`src/rtl/spi_ram_pkg.sv`:
```
// Shared types for the SPI-to-RAM bridge: SPI command word layout and arbiter states.
package spi_ram_pkg;

  localparam int unsigned RX_W      = 10;
  localparam int unsigned PAYLOAD_W = 8;

  typedef enum logic [1:0] {
    WR_ADDR = 2'b00,
    WR_DATA = 2'b01,
    RD_ADDR = 2'b10,
    RD_DATA = 2'b11
  } spi_cmd_e;

  typedef enum logic [1:0] {
    IDLE    = 2'd0,
    SPI_RD  = 2'd1,
    HOST_RD = 2'd2
  } arb_state_e;

  typedef struct packed {
    spi_cmd_e               cmd;
    logic [PAYLOAD_W-1:0]   payload;
  } spi_word_t;

  // Data commands have cmd[0] set; cmd[1] selects the read side.
  function automatic logic is_data_cmd(input spi_cmd_e cmd);
    return cmd[0];
  endfunction

  function automatic logic is_read_cmd(input spi_cmd_e cmd);
    return cmd[1];
  endfunction

endpackage

```
`src/rtl/spi_ram_arbiter_if.sv`:
```
// Host request/grant port sharing the RAM with the SPI path.
interface spi_ram_arbiter_if #(
  parameter int unsigned ADDR_WIDTH = 8,
  parameter int unsigned DATA_WIDTH = 8
) ();

  logic                  host_req;
  logic                  host_we;
  logic [ADDR_WIDTH-1:0] host_addr;
  logic [DATA_WIDTH-1:0] host_wdata;
  logic                  host_gnt;
  logic [DATA_WIDTH-1:0] host_rdata;
  logic                  host_rvalid;

  modport master (
    output host_req, host_we, host_addr, host_wdata,
    input  host_gnt, host_rdata, host_rvalid
  );

  modport slave (
    input  host_req, host_we, host_addr, host_wdata,
    output host_gnt, host_rdata, host_rvalid
  );

endinterface

```
`src/rtl/spi_cmd_decoder.sv`:
```
// Decodes SPI command words: keeps the write/read address registers and their
// valid flags, and raises a same-cycle RAM request for accepted data commands.
module spi_cmd_decoder
  import spi_ram_pkg::*;
#(
  parameter int unsigned ADDR_WIDTH = 8,
  parameter int unsigned DATA_WIDTH = 8,
  parameter int unsigned AUTO_INC   = 0
) (
  input  logic                  clk,
  input  logic                  rst_n,
  input  logic [RX_W-1:0]       rx_data,
  input  logic                  rx_valid,
  output logic                  spi_req,
  output logic                  spi_we,
  output logic [ADDR_WIDTH-1:0] spi_addr,
  output logic [DATA_WIDTH-1:0] spi_wdata,
  output logic                  cmd_err
);

  spi_word_t             word;
  logic [ADDR_WIDTH-1:0] wr_addr;
  logic [ADDR_WIDTH-1:0] rd_addr;
  logic                  wr_av;
  logic                  rd_av;
  logic                  addr_ok;

  assign word    = spi_word_t'(rx_data);
  assign addr_ok = is_read_cmd(word.cmd) ? rd_av : wr_av;

  // Data commands without a loaded address are dropped and flagged.
  always_comb begin
    spi_req   = 1'b0;
    spi_we    = 1'b0;
    spi_addr  = '0;
    spi_wdata = '0;
    cmd_err   = 1'b0;
    if (rx_valid && is_data_cmd(word.cmd)) begin
      if (addr_ok) begin
        spi_req = 1'b1;
        if (is_read_cmd(word.cmd)) begin
          spi_addr = rd_addr;
        end else begin
          spi_we    = 1'b1;
          spi_addr  = wr_addr;
          spi_wdata = DATA_WIDTH'(word.payload);
        end
      end else begin
        cmd_err = 1'b1;
      end
    end
  end

  always_ff @(posedge clk or negedge rst_n) begin
    if (!rst_n) begin
      wr_addr <= '0;
      rd_addr <= '0;
      wr_av   <= 1'b0;
      rd_av   <= 1'b0;
    end else if (rx_valid) begin
      case (word.cmd)
        WR_ADDR: begin
          wr_addr <= ADDR_WIDTH'(word.payload);
          wr_av   <= 1'b1;
        end
        RD_ADDR: begin
          rd_addr <= ADDR_WIDTH'(word.payload);
          rd_av   <= 1'b1;
        end
        WR_DATA: if (wr_av && AUTO_INC != 0) wr_addr <= wr_addr + ADDR_WIDTH'(1);
        RD_DATA: if (rd_av && AUTO_INC != 0) rd_addr <= rd_addr + ADDR_WIDTH'(1);
      endcase
    end
  end

endmodule

```
`src/rtl/spi_ram_arbiter.sv`:
```
// Shares a single-port RAM between the SPI command path (fixed priority) and a
// host req/gnt port; returns SPI read data on tx_data and host data on host_rdata.
module spi_ram_arbiter
  import spi_ram_pkg::*;
#(
  parameter int unsigned ADDR_WIDTH = 8,
  parameter int unsigned DATA_WIDTH = 8,
  parameter int unsigned AUTO_INC   = 0
) (
  input  logic                  SCK,
  input  logic                  rst_n,
  input  logic [RX_W-1:0]       rx_data,
  input  logic                  rx_valid,
  output logic [DATA_WIDTH-1:0] tx_data,
  output logic                  tx_valid,
  spi_ram_arbiter_if.slave      host,
  output logic                  ram_en,
  output logic                  ram_we,
  output logic [ADDR_WIDTH-1:0] ram_addr,
  output logic [DATA_WIDTH-1:0] ram_wdata,
  input  logic [DATA_WIDTH-1:0] ram_rdata,
  output logic                  cmd_err
);

  logic                  spi_req;
  logic                  spi_we;
  logic [ADDR_WIDTH-1:0] spi_addr;
  logic [DATA_WIDTH-1:0] spi_wdata;
  logic                  gnt;
  arb_state_e            state;
  logic [DATA_WIDTH-1:0] tx_hold;

  spi_cmd_decoder #(
    .ADDR_WIDTH (ADDR_WIDTH),
    .DATA_WIDTH (DATA_WIDTH),
    .AUTO_INC   (AUTO_INC)
  ) u_dec (
    .clk       (SCK),
    .rst_n     (rst_n),
    .rx_data   (rx_data),
    .rx_valid  (rx_valid),
    .spi_req   (spi_req),
    .spi_we    (spi_we),
    .spi_addr  (spi_addr),
    .spi_wdata (spi_wdata),
    .cmd_err   (cmd_err)
  );

  // SPI data commands win; the host gets the RAM in any other cycle it asks.
  always_comb begin
    ram_en    = 1'b0;
    ram_we    = 1'b0;
    ram_addr  = '0;
    ram_wdata = '0;
    gnt       = 1'b0;
    if (spi_req) begin
      ram_en    = 1'b1;
      ram_we    = spi_we;
      ram_addr  = spi_addr;
      ram_wdata = spi_wdata;
    end else if (host.host_req) begin
      ram_en    = 1'b1;
      ram_we    = host.host_we;
      ram_addr  = host.host_addr;
      ram_wdata = host.host_we ? host.host_wdata : '0;
      gnt       = 1'b1;
    end
  end

  // Read states mark the cycle in which ram_rdata belongs to the previous reader.
  always_ff @(posedge SCK or negedge rst_n) begin
    if (!rst_n) begin
      state   <= IDLE;
      tx_hold <= '0;
    end else begin
      if (state == SPI_RD) tx_hold <= ram_rdata;
      if (spi_req && !spi_we) begin
        state <= SPI_RD;
      end else if (gnt && !host.host_we) begin
        state <= HOST_RD;
      end else begin
        state <= IDLE;
      end
    end
  end

  assign tx_valid         = (state == SPI_RD);
  assign tx_data          = tx_valid ? ram_rdata : tx_hold;
  assign host.host_gnt    = gnt;
  assign host.host_rvalid = (state == HOST_RD);
  assign host.host_rdata  = (state == HOST_RD) ? ram_rdata : '0;

endmodule
```
`src/flat_wrapper.sv`:
```
// flat-port wrapper written by rule: the top's interface ports become plain ports
module spi_ram_arbiter_flat import spi_ram_pkg::*;
#(
  parameter int unsigned ADDR_WIDTH = 8,
  parameter int unsigned DATA_WIDTH = 8,
  parameter int unsigned AUTO_INC   = 0
)
  (SCK, rst_n, rx_data, rx_valid, tx_data, tx_valid, ram_en, ram_we, ram_addr, ram_wdata, ram_rdata, cmd_err, host_host_req, host_host_we, host_host_addr, host_host_wdata, host_host_gnt, host_host_rdata, host_host_rvalid);
  spi_ram_arbiter_if #(.ADDR_WIDTH(ADDR_WIDTH), .DATA_WIDTH(DATA_WIDTH)) host_i ();
  input  logic SCK;
  input  logic rst_n;
  input  logic [RX_W-1:0] rx_data;
  input  logic rx_valid;
  output logic [DATA_WIDTH-1:0] tx_data;
  output logic tx_valid;
  output logic ram_en;
  output logic ram_we;
  output logic [ADDR_WIDTH-1:0] ram_addr;
  output logic [DATA_WIDTH-1:0] ram_wdata;
  input  logic [DATA_WIDTH-1:0] ram_rdata;
  output logic cmd_err;
  input wire logic [$bits(host_i.host_req)-1:0] host_host_req;
  input wire logic [$bits(host_i.host_we)-1:0] host_host_we;
  input wire logic [$bits(host_i.host_addr)-1:0] host_host_addr;
  input wire logic [$bits(host_i.host_wdata)-1:0] host_host_wdata;
  output wire logic [$bits(host_i.host_gnt)-1:0] host_host_gnt;
  output wire logic [$bits(host_i.host_rdata)-1:0] host_host_rdata;
  output wire logic [$bits(host_i.host_rvalid)-1:0] host_host_rvalid;
  assign host_i.host_req = host_host_req;
  assign host_i.host_we = host_host_we;
  assign host_i.host_addr = host_host_addr;
  assign host_i.host_wdata = host_host_wdata;
  assign host_host_gnt = host_i.host_gnt;
  assign host_host_rdata = host_i.host_rdata;
  assign host_host_rvalid = host_i.host_rvalid;
  spi_ram_arbiter #(.ADDR_WIDTH(ADDR_WIDTH), .DATA_WIDTH(DATA_WIDTH), .AUTO_INC(AUTO_INC)) u_core (.SCK(SCK), .rst_n(rst_n), .rx_data(rx_data), .rx_valid(rx_valid), .tx_data(tx_data), .tx_valid(tx_valid), .host(host_i), .ram_en(ram_en), .ram_we(ram_we), .ram_addr(ram_addr), .ram_wdata(ram_wdata), .ram_rdata(ram_rdata), .cmd_err(cmd_err));
endmodule
```
`config.mk`:
```
export PLATFORM = asap7
export DESIGN_NAME = spi_ram_arbiter_flat
export DESIGN_NICKNAME = d
export VERILOG_FILES = /design/src/rtl/spi_ram_pkg.sv /design/src/rtl/spi_ram_arbiter_if.sv /design/src/rtl/spi_cmd_decoder.sv /design/src/rtl/spi_ram_arbiter.sv /design/src/flat_wrapper.sv
export SDC_FILE = /design/constraint.sdc
export NUM_CORES = 1
export LEC_CHECK = 0
export BUFFER_PORTS_ARGS = -buffer_cell BUFx2_ASAP7_75t_R
export CAP_MARGIN = 25
export CORE_MARGIN = 1
export CORE_UTILIZATION = 51
export CORNER = BC
export DETAILED_ROUTE_END_ITERATION = 16
export PLACE_DENSITY = 0.82
export SYNTH_ARGS = -nofsm -noshare
export SYNTH_HDL_FRONTEND = slang
export SYNTH_HIERARCHICAL = 1
export SYNTH_MINIMUM_KEEP_SIZE = 0
export SYNTH_SLANG_ARGS = --single-unit
```
`constraint.sdc`:
```
# times in ps, capacitances in fF
create_clock -name SCK -period 184 [get_ports SCK]
set_input_delay 0 -clock SCK [delete_from_list [all_inputs] [get_ports SCK]]
set_output_delay 0 -clock SCK [all_outputs]
set_load 1 [all_outputs]
```
## Yosys cells after proc, flatten, opt, wreduce, memory -nomap -nowiden

Cells that the tools add are included.

| storage, ports and cells | value |
|---|---|
| output and inout bits | 38 |
| bits in registers | 28 |
| logic and storage cells | 45 |

| cells by class | value |
|---|---|
| multiplexer cells | 28 |
| equality and inequality tests | 3 |
| reductions and logical operators | 8 |

Operators by type and width:

| operator | number |
|---|---|
| $mux 8 | 13 |
| $mux 1 | 13 |
| $eq 2x2->1 const B | 2 |
| $mux 2 | 2 |
| $reduce_and 2->1 | 2 |
| $logic_and 1x1->1 | 3 |
| $eq 2x1->1 const B | 1 |
| $logic_not 1->1 | 2 |
| $logic_not 2->1 | 1 |

## Longest topological paths before layout

Gate-level depths: netlist (run 1).

| logic depth | value |
|---|---|
| depth in word-level cells | 7 |
| gate-level depth with buffers | 8 |

## By module

The synthesis (run 1) kept the hierarchy.

Modules (own cells, without submodules):

| module | times used | cells an instance | sequential area each (um2) | area an instance (um2) |
|---|---|---|---|---|
| spi_cmd_decoder | 1 | 115 | 6.823 | 15.324 |
| spi_ram_arbiter | 1 | 85 | 3.791 | 10.862 |

## Worst setup path after synthesis (run 1)

OpenSTA, ideal clock, no wires.

| timing path | value |
|---|---|
| path kind | flip-flop to output port |
| start | register u_core.u_dec.rd_av |
| end | output ram_wdata[0] |
| arrival time | 151.7 ps |
| slack | 32.3 ps |
| cell stages (with the launch flop) | 8 |
| path buffers | 2 |
| cell sequence | DFFASRHQNx1 -> NAND2x2 -> OA211x2 -> BUFx6f -> INVx4 -> BUFx6f -> AND4x1 -> AO21x2 |

| between the ends | value |
|---|---|
| longest elaborated chain between the ends | 4 |
| elaborated cells between the ends (all ways) | 6 |

RTL lines:

| item | line | source |
|---|---|---|
| from (decl) | spi_cmd_decoder.sv:25 | `logic rd_av;` |
| from (signal assigned) | spi_cmd_decoder.sv:59 | `rd_av <= 1'b0;` |
| from (signal assigned) | spi_cmd_decoder.sv:68 | `rd_av <= 1'b1;` |
| $mux 1 | spi_cmd_decoder.sv:29 | `assign addr_ok = is_read_cmd(word.cmd) ? rd_av : wr_av;` |
| $mux 1 | spi_cmd_decoder.sv:39 | `if (addr_ok) begin` |
| $mux 1 | spi_cmd_decoder.sv:38 | `if (rx_valid && is_data_cmd(word.cmd)) begin` |
| named net u_core.spi_req | spi_ram_arbiter.sv:25 | `logic spi_req;` |
| $mux 8 | spi_ram_arbiter.sv:56 | `if (spi_req) begin` |
| to (decl) | flat_wrapper.sv:19 | `output logic [DATA_WIDTH-1:0] ram_wdata;` |

The timed path passes the listed nets, and every way through them passes these cells.

## Worst setup path after layout (run 1)

| timing path | value |
|---|---|
| start | register u_core.u_dec.rd_av |
| end | output ram_wdata[7] |

The elaborated chain is that of the path after synthesis.

==> impl_metrics.env, run 1 <==
export IMPL_period_minus_slack_ps=208
export IMPL_tightest_slew_ps=89.9
export IMPL_arrival_ps=208
export IMPL_critPathRequiredTime_ps=184
export IMPL_yosysTopAreaCellShare=0.405
export IMPL_use_m4=0.0345
export IMPL_synth_distinct_cells=27
export IMPL_row_count=26
export IMPL_grt_use_total=0.0907
export IMPL_clk_pin_slew_ps=34
export IMPL_ys_seq_elements=28
export IMPL_fillers=252
export IMPL_coreArea_um2=50.0
export IMPL_place_congestion=0.540
export IMPL_finalCritPeriodShare=1.13
export IMPL_cts_tree="built"
export IMPL_hp_start="ram_rdata[5]"
export IMPL_status="finished, violations left"
export IMPL_min_delay_path_depth=4
export IMPL_seqCellArea_um2=10.6
export IMPL_hp_class="in2reg"
export IMPL_die_w_um=9.17
export IMPL_multi_input_area_um2=12.7
export IMPL_syn_inst=200
export IMPL_ir_worst_vdd_uv=4380
export IMPL_syn_area_um2=26.2
export IMPL_syn_avg_cell_area_um2=0.131
export IMPL_vias=2450
export IMPL_drive_gt1_frac=0.542
export IMPL_fin_skew_ps=3.38
export IMPL_crit_path_max_fanout=7
export IMPL_synth_area_leaders="DFFASRHQNx1 41%, OA21x2 6.6%, AND4x1 6.2%"
export IMPL_n_antenna_cell=0
export IMPL_cp_cell_sequence="NAND2x2 > OA211x2 > INVx4 > AND4x1 > AO21x1 > BUFx3"
export IMPL_area_growth_pct=41.5
export IMPL_routed_via_density=6.31
export IMPL_crit_family="flip-flops"
export IMPL_ant_nets=0
export IMPL_hold_viol=0
export IMPL_synthFlopType="DFFASRHQNx1"
export IMPL_fp_dieH_um=9.17
export IMPL_violations="negative setup slack"
export IMPL_rr_worst_depth=5
export IMPL_max_stage_delay_ps=54
export IMPL_gr_max_usage_layer="M2"
export IMPL_drt_iter0_markers=69
export IMPL_instances_no_fill=388
export IMPL_holdWs_ps=1.23
export IMPL_critPathBufInv=2
export IMPL_io_pins=77
export IMPL_startpoint="u_core/u_dec/rd_av"
export IMPL_grt_pass1_wl_um=1010
export IMPL_async_reset_ff_frac=1.00
export IMPL_rr_endpoint="u_core/state[1]"
export IMPL_io_buffers=76
export IMPL_max_slew_margin=0.719
export IMPL_start_util=0.523
export IMPL_cp_end_kind="output port"
export IMPL_final_util=0.740
export IMPL_slowest_stage="DFFASRHQNx1"
export IMPL_rrSetupSlack_ps=20
export IMPL_num_nets_final=376
export IMPL_clk_path_buf_depth=2
export IMPL_grtUsagem3=0.179
export IMPL_gr_total_overflow=0
export IMPL_h_tree_depth=1
export IMPL_r2r_start="u_core/u_dec/rd_av"
export IMPL_cts_root_buf="BUFx2"
export IMPL_yosys_warnings=34
export IMPL_setup_viol_count_final=19
export IMPL_use_m2=0.190
export IMPL_finalWirelength_um=664
export IMPL_routedWlPerCell_um=1.71
export IMPL_drcViolationCount=0
export IMPL_grt_max_degree=30
export IMPL_yosys_area_top_type="DFFASRHQNx1"
export IMPL_rsz0062_at_grt="yes"
export IMPL_dp_hpwl_um=438
export IMPL_clk_latency_ps=38
export IMPL_critPathKind="reg2out"
export IMPL_power_per_cell_area_nw_per_um2=16400
export IMPL_die_area_um2=84.0
export IMPL_placed_cells=342
export IMPL_p_leak_nw=20.1
export IMPL_ys_seq_area_frac=0.405
export IMPL_numCtsBuffers=3
export IMPL_synth_most_common_cell="DFFASRHQNx1"
export IMPL_clkSinkCount=28
export IMPL_drt_first_pass_iters=3
export IMPL_max_freq_ghz=4.81
export IMPL_layout_setup_ws_ps=-23.9
export IMPL_whs_endpoint="u_core/tx_hold[5]"
export IMPL_synth_top_cells_by_count="28 x DFFASRHQNx1, 27 x INVx1, 17 x OA21x2, 16 x AND4x1, 12 x AND3x1"
export IMPL_grt_pass1_vias=2197
export IMPL_finalMaxSlewViolations=0
export IMPL_cp_start_kind="register"
export IMPL_maxCapViolCount=0
## worst reg2reg max path, stage by stage (launching register included)
cell and delay, ps:
DFFASRHQNx1 54, NAND2x2 11, OA211x2 39, INVx3 15
AND3x1 19, BUFx2 13
## cell usage in the layout (no fill, tap or decap), types with 2 or more instances in the layout
master / synthesis / final
BUFx3: 3 / 24
AO21x1: 10 / 10
DFFASRHQNx1: 28 / 28
AO22x1: 8 / 5
INVx3: 2 / 3
AND2x4: 1 / 2
INVx1: 27 / 27
AND2x2: 10 / 10
AND3x1: 12 / 12
NAND2x1: 9 / 9
AO21x2: 7 / 7
TIEHIx1: 2 / 28
OA21x2: 17 / 17
OA211x2: 9 / 11
BUFx2: 6 / 97
OR2x2: 2 / 2
AO22x2: 0 / 3
OR4x1: 8 / 8
OR3x1: 9 / 9
AND4x1: 16 / 16
## routing by layer
layer / share of wire / wire length (µm)
M7: 0 / 0
M6: 0 / 0
M5: 0.057 / 38
M4: 0.14 / 91
M3: 0.48 / 318
M2: 0.32 / 214
## area by class of cell
| class | count | share of cell area |
|---|---|---|
| flip-flops and latches | 28 | 0.287 |
| multi-input cells | 125 | 0.342 |
| repair buffers | 119 | 0.246 |
| tie cells | 28 | 0.0331 |
| repair inverters | 1 | 0.00197 |
| inverters | 31 | 0.0397 |
| well taps | 52 | 0.0409 |
| clock buffers | 4 | 0.0106 |
## sequential cells by signal, indices dropped and copies added (netlist names)
register,cells
u_core/u_dec/rd_addr,8
u_core/state,2
u_core/u_dec/wr_av,1
u_core/tx_hold,8
u_core/u_dec/wr_addr,8
u_core/u_dec/rd_av,1
## timing repair
action / in CTS / in global routing
setup buffers: 1 / 3
setup endpoints to repair: 19 / 23
pin swaps: 6 / 11
hold endpoints to repair: 53 / 3
gates cloned: 3 / 1
hold buffers: 31 / 3
resized for setup: 12 / 10
## report_power, final
part | switching (W) | internal, W
Clock | 0.0000665 | 0.0000470
Sequential | 0.0000169 | 0.000246
Combinational | 0.000106 | 0.000125
## stage by stage
stage / total power, W / setup slack [ps] / cell area (µm²) / TNS [ps]
2_1_floorplan: 0.000411 / 32.3 / 27.3 / 0
3_3_place_gp: 0.000468 / 13.1 / 33.0 / 0
3_5_place_dp: 0.000471 / 10.4 / 33.0 / 0
4_1_cts: 0.000598 / -22.9 / 36.2 / -356
5_1_grt: 0.000624 / -29.3 / 37.0 / -507
6_report: 0.000607 / -23.9 / 37.0 / -400
## kinds of logic (layout without fill, tap and decap cells)
family          after synthesis  after routing  share of synthesized area
simple gates                 71             72                      0.260
compound gates               51             53                      0.207
buf+inv                      48            155                      0.124
flops                        28             28                      0.405
other cells                   2             28                    0.00334
## worst max path at each step
stage | to | depth (start not counted)
final | ram_wdata[7] | 6
after global placement | ram_addr[0] | 6
after CTS | ram_wdata[1] | 6
after floorplan | ram_wdata[0] | 7
after global routing | ram_wdata[3] | 6
after detailed placement | ram_addr[1] | 6
Power figures use the tool's default switching activity.
==> run 2, diff against run 1 <==
- TNS_END_PERCENT: default -> 30
==> run 2 against run 1 <==
  * The flow still finishes with violations (negative setup slack)
  * Sequential power is essentially flat
  * Sequential share of layout area grew 0.30 points
  * Power shrank 0.84%
  * Largest cell class unchanged
==> impl_metrics.env, run 2 (synthesis gave the netlist of run 1 again) <==
export IMPL_h_tree_depth=1
export IMPL_grt_pass1_wl_um=999
export IMPL_io_buffers=76
export IMPL_finalWirelength_um=654
export IMPL_drive_gt1_frac=0.530
export IMPL_place_ws_ps=10.4
export IMPL_grt_use_total=0.0901
export IMPL_layout_common_cells="103 x BUFx2, 28 x DFFASRHQNx1, 28 x TIEHIx1, 27 x INVx1"
export IMPL_finalCritPeriodShare=1.13
export IMPL_routed_via_density=6.30
export IMPL_clkSinkCount=28
export IMPL_max_freq_ghz=4.80
export IMPL_num_nets_final=374
export IMPL_ant_nets=0
export IMPL_numCtsBuffers=3
export IMPL_tightest_slew_ps=90.9
export IMPL_p_leak_nw=19.6
export IMPL_cts_tree="built"
export IMPL_cp_start_kind="register"
export IMPL_power_per_cell_area_nw_per_um2=16400
export IMPL_io_pins=77
export IMPL_r2r_start="u_core/u_dec/rd_av"
export IMPL_finalMaxSlewViolations=0
export IMPL_seqCellArea_um2=10.6
export IMPL_crit_path_max_fanout=6
export IMPL_ir_worst_vdd_uv=4290
export IMPL_coreArea_um2=50.0
export IMPL_status="finished, violations left"
export IMPL_die_w_um=9.17
export IMPL_cp_end_kind="output port"
export IMPL_n_antenna_cell=0
export IMPL_clk_pin_slew_ps=34
export IMPL_rr_worst_depth=5
export IMPL_grt_pass1_vias=2179
export IMPL_arrival_ps=208
export IMPL_vias=2432
export IMPL_startpoint="u_core/u_dec/rd_av"
export IMPL_fp_dieH_um=9.17
export IMPL_multi_input_area_um2=12.5
export IMPL_dp_hpwl_um=438
export IMPL_instances_no_fill=386
export IMPL_critPathKind="reg2out"
export IMPL_rsz0062_at_grt="yes"
export IMPL_start_util=0.523
export IMPL_rrSetupSlack_ps=18
export IMPL_fillers=253
export IMPL_final_common_cell="BUFx2"
export IMPL_place_congestion=0.540
export IMPL_holdWs_ps=1.26
export IMPL_placed_cells=342
export IMPL_drcViolationCount=0
export IMPL_cp_endpoint="ram_wdata[5]"
export IMPL_clk_path_buf_depth=2
export IMPL_period_minus_slack_ps=208
export IMPL_hold_viol=0
export IMPL_row_count=26
export IMPL_maxCapViolCount=0
export IMPL_drt_iter0_markers=65
export IMPL_clk_latency_ps=38
export IMPL_grt_max_degree=30
export IMPL_die_area_um2=84.0
export IMPL_area_growth_pct=40.0
export IMPL_rr_endpoint="u_core/state[1]"
export IMPL_violations="negative setup slack"
export IMPL_hp_class="in2reg"
export IMPL_max_slew_margin=0.716
export IMPL_fin_skew_ps=3.57
export IMPL_routedWlPerCell_um=1.69
export IMPL_critPathRequiredTime_ps=184
export IMPL_setup_viol_count_final=19
export IMPL_reg_top3="u_core/tx_hold: 8 flops, u_core/u_dec/rd_addr: 8 flops, u_core/u_dec/wr_addr: 8 flops"
export IMPL_layout_setup_ws_ps=-24.3
export IMPL_cts_root_buf="BUFx2"
export IMPL_final_util=0.733
export IMPL_gr_total_overflow=0
export IMPL_drt_first_pass_iters=3
==> run 2: cell count changes in the layout (fill, tap and decap cells not counted) <==
cell,delta
BUFx3,-7
AO22x1,+3
INVx3,-1
BUFx2,+6
AO22x2,-3
INVx2,+1
AND2x4,-1
==> run 2: worst min-delay path by stage <==
stage | from | end | cells past startpoint
2_1_floorplan | rst_n | u_core/state[0] | 0
3_3_place_gp | rst_n | u_core/tx_hold[2] | 1
3_5_place_dp | rst_n | u_core/tx_hold[2] | 1
4_1_cts | ram_rdata[0] | u_core/tx_hold[0] | 4
5_1_grt | ram_rdata[5] | u_core/tx_hold[5] | 4
6_report | ram_rdata[5] | u_core/tx_hold[5] | 4
==> run 2: repair_timing <==
action                     CTS  global route
cloned                       2             1
hold buffers                31             3
pin swaps                    4             3
setup buffers                1             2
setup endpoints to repair   19            23
hold endpoints to repair    53             3
gates resized for setup      7             4
==> run 2: through the flow <==
| step | area [µm²] | TNS (ps) | power [W] |
|---|---|---|---|
| after CTS | 36.1 | -377 | 0.000597 |
| after floorplan | 27.3 | 0 | 0.000411 |
| final | 36.7 | -384 | 0.000602 |
| after global routing | 36.7 | -504 | 0.000619 |
| after global placement | 33.0 | 0 | 0.000468 |
| after detailed placement | 33.0 | 0 | 0.000471 |
==> run 2: worst max-delay path, cell delays in order, from the launching register on <==
cell,delay [ps]
DFFASRHQNx1,54
NAND2x2,11
OA211x2,38
INVx2,16
AND4x1,23
AO21x2,12
BUFx2,13
==> run 2: cell type report <==
class,instances,share of cell area
Timing Repair inverter,1,0.00159
Clock buffer,4,0.0107
Timing Repair Buffer,118,0.243
Multi-Input combinational cell,124,0.340
Tie cell,28,0.0334
Inverter,31,0.0402
Sequential cell,28,0.289
Tap cell,52,0.0414
==> run 2: report_power, final <==
part	switching [W]	internal [W]	total (W)
Sequential	0.0000178	0.000246	0.000263
Clock	0.0000664	0.0000470	0.000113
Combinational	0.000104	0.000122	0.000225
==> run 2: layer usage <==
layer	wire length, µm	share of wire	GRT usage	vias up
M1	-	-	-	933
M3	311	0.48	0.176	206
M7	0	0	0	-
M2	218	0.33	0.190	1239
M4	84	0.13	0.0335	52
M5	39	0.060	0.0405	2
M6	0	0	0	0
==> run 3, diff against run 2 <==
- CORE_UTILIZATION: 51 -> 50
- PLACE_DENSITY: 0.82 -> 0.81
==> run 3 against run 2 <==
  * The run still ends with negative setup slack unresolved
  * Non-clock buffer count grew 5
  * Clock skew is 0.078 ps lower
  * Combinational power about the same
  * First-iteration DRC count shrank 17%
  * Register-to-register slack better by 3 ps
  * Sequential power hardly changed
  * Worst hold slack better by 1.2 ps
  * Flip-flop and latch count did not move
  * Core utilization is 0.26 points lower
  * Routed wire length increased by 3.1%
  * Via count increased by 1.4%
  * Global-route usage up 0.53 points
  * Critical path type unchanged
  * Largest power group unchanged
==> impl_metrics.env, run 3 (synthesis gave the netlist of run 1 again) <==
export IMPL_status="finished, violations left"
export IMPL_cts_tree="built"
export IMPL_setup_viol_count_final=18
export IMPL_hp_class="in2reg"
export IMPL_placed_cells=342
export IMPL_coreArea_um2=50.4
export IMPL_fillers=282
export IMPL_r2r_start="u_core/u_dec/rd_av"
export IMPL_rsz0062_at_grt="yes"
export IMPL_grt_pass1_wl_um=1060
export IMPL_drive_gt1_frac=0.537
export IMPL_arrival_ps=207
export IMPL_drt_iter0_markers=54
export IMPL_drt_first_pass_iters=2
export IMPL_hp_start="rx_data[9]"
export IMPL_layout_setup_ws_ps=-23.3
export IMPL_clk_pin_slew_ps=35
export IMPL_die_w_um=9.24
export IMPL_dp_hpwl_um=451
export IMPL_finalCritPeriodShare=1.13
export IMPL_row_count=26
export IMPL_place_congestion=0.528
export IMPL_cts_root_buf="BUFx2"
export IMPL_ir_worst_vdd_uv=4840
export IMPL_fp_dieH_um=9.24
export IMPL_critPathRequiredTime_ps=184
export IMPL_drcViolationCount=0
export IMPL_gr_total_overflow=0
export IMPL_reg_top3="u_core/tx_hold: 8 flops, u_core/u_dec/rd_addr: 8 flops, u_core/u_dec/wr_addr: 8 flops"
export IMPL_period_minus_slack_ps=207
export IMPL_grt_use_total=0.0954
export IMPL_seqPwrFrac=0.447
export IMPL_switchingPower_w=0.000193
export IMPL_n_antenna_cell=0
export IMPL_m3WireLength_um=335
export IMPL_area_growth_pct=40.6
export IMPL_crit_path_max_fanout=9
export IMPL_routed_via_density=6.31
export IMPL_clk_latency_ps=38
export IMPL_p_clk_frac=0.164
export IMPL_violations="negative setup slack"
export IMPL_start_util=0.519
export IMPL_p_int_w=0.000394
export IMPL_max_freq_ghz=4.82
export IMPL_critPathKind="reg2out"
export IMPL_cp_start_kind="register"
export IMPL_startpoint="u_core/u_dec/rd_av"
export IMPL_layout_common_cells="112 x BUFx2, 28 x DFFASRHQNx1, 28 x TIEHIx1, 27 x INVx1, 17 x OA21x2"
export IMPL_fin_skew_ps=3.50
export IMPL_m2_length_um=215
export IMPL_power_per_cell_area_nw_per_um2=15900
export IMPL_finalWirelength_um=674
export IMPL_numCtsBuffers=3
export IMPL_ant_nets=0
export IMPL_hold_viol=0
export IMPL_seqCellArea_um2=10.6
export IMPL_maxCapViolCount=0
export IMPL_grt_max_degree=29
export IMPL_instances_no_fill=391
export IMPL_clk_path_buf_depth=2
export IMPL_max_slew_margin=0.703
export IMPL_finalMaxSlewViolations=0
export IMPL_power_total_w=0.000587
export IMPL_placed_area_um2=33.0
export IMPL_multi_input_area_um2=12.5
export IMPL_h_tree_depth=1
export IMPL_grt_pass1_vias=2305
export IMPL_die_area_um2=85.3
export IMPL_vias=2466
export IMPL_tightest_slew_ps=95.0
export IMPL_swShare=0.329
export IMPL_routedWlPerCell_um=1.72
export IMPL_rrSetupSlack_ps=21
export IMPL_cp_end_kind="output port"
export IMPL_clkSinkCount=28
export IMPL_pwr_share_comb=0.388
export IMPL_final_common_cell="BUFx2"
export IMPL_io_buffers=76
export IMPL_p_leak_nw=19.4
export IMPL_wl_m4_um=80
export IMPL_io_pins=77
export IMPL_num_nets_final=379
export IMPL_fin_area_um2=36.8
## run 3: cell count changes in the layout (fill, tap and decap cells not counted), sizes merged
| cell | delta |
|---|---|
| BUF | +4 |
| INV | +1 |
## run 3: per-stage QoR
| step | hold slack, ps | setup WS, ps | setup TNS, ps | utilization |
|---|---|---|---|---|
| after floorplan | -16.9 | 32.3 | 0 | - |
| after global placement | 15.9 | 9.43 | 0 | 0.655 |
| after detailed placement | 15.3 | 6.49 | 0 | 0.655 |
| after CTS | 0.760 | -24.5 | -389 | 0.728 |
| after global routing | 1.53 | -27.9 | -438 | 0.730 |
| final | 2.47 | -23.3 | -370 | 0.730 |
## run 3: layer usage
layer | GRT usage | share of wire | vias to the layer above
M5 | 0.0402 | 0.064 | 0
M7 | 0 | 0 | -
M2 | 0.197 | 0.32 | 1261
M3 | 0.197 | 0.50 | 206
M1 | - | - | 943
M6 | 0 | 0 | 0
M4 | 0.0295 | 0.12 | 56
## run 3: final cells by class
| class | count | share of cell area |
|---|---|---|
| Multi-Input combinational cell | 124 | 0.339 |
| Inverter | 31 | 0.0400 |
| Tie cell | 28 | 0.0333 |
| Clock inverter | 1 | 0.00198 |
| Timing Repair inverter | 1 | 0.00158 |
| Sequential cell | 28 | 0.288 |
| Tap cell | 52 | 0.0412 |
| Timing Repair Buffer | 123 | 0.249 |
| Clock buffer | 3 | 0.00594 |
## run 3: path summary, 6_finish.rpt
check / to / depth (start not counted)
setup / recovery: ram_addr[6] / 6
hold / removal: u_core/u_dec/wr_addr[6] / 3
setup reg to reg: u_core/state[1] / 5
hold reg to reg: u_core/tx_hold[2] / 2
max in group asynchronous: u_core/tx_hold[3] / 4
min in group asynchronous: u_core/u_dec/wr_addr[7] / 4
## run 3: power groups by stage
| stage | logic (W) | clock network, W | registers, W |
|---|---|---|---|
| 6_report | 0.000228 | 0.0000965 | 0.000263 |
| 5_1_grt | 0.000237 | 0.000101 | 0.000265 |
| 4_1_cts | 0.000226 | 0.0000969 | 0.000263 |
| 3_5_place_dp | 0.000203 | 0 | 0.000269 |
| 3_3_place_gp | 0.000201 | 0 | 0.000268 |
| 2_1_floorplan | 0.000144 | 0 | 0.000266 |
## run 3: timing repair
action | in CTS | in global routing
pin swaps | 1 | 2
cloned | 3 | 0
hold buffers | 40 | 0
hold endpoints to repair | 53 | 0
endpoints found under the setup margin | 19 | 18
setup buffers | 1 | 1
gates resized for setup | 6 | 1
## run 3: worst max-delay path: stages, from the launching register on
cell and delay [ps]:
DFFASRHQNx1 54, NAND2x2 16, OA211x2 33, INVx4 11, AND2x4 19, AO22x1 20, BUFx2 14
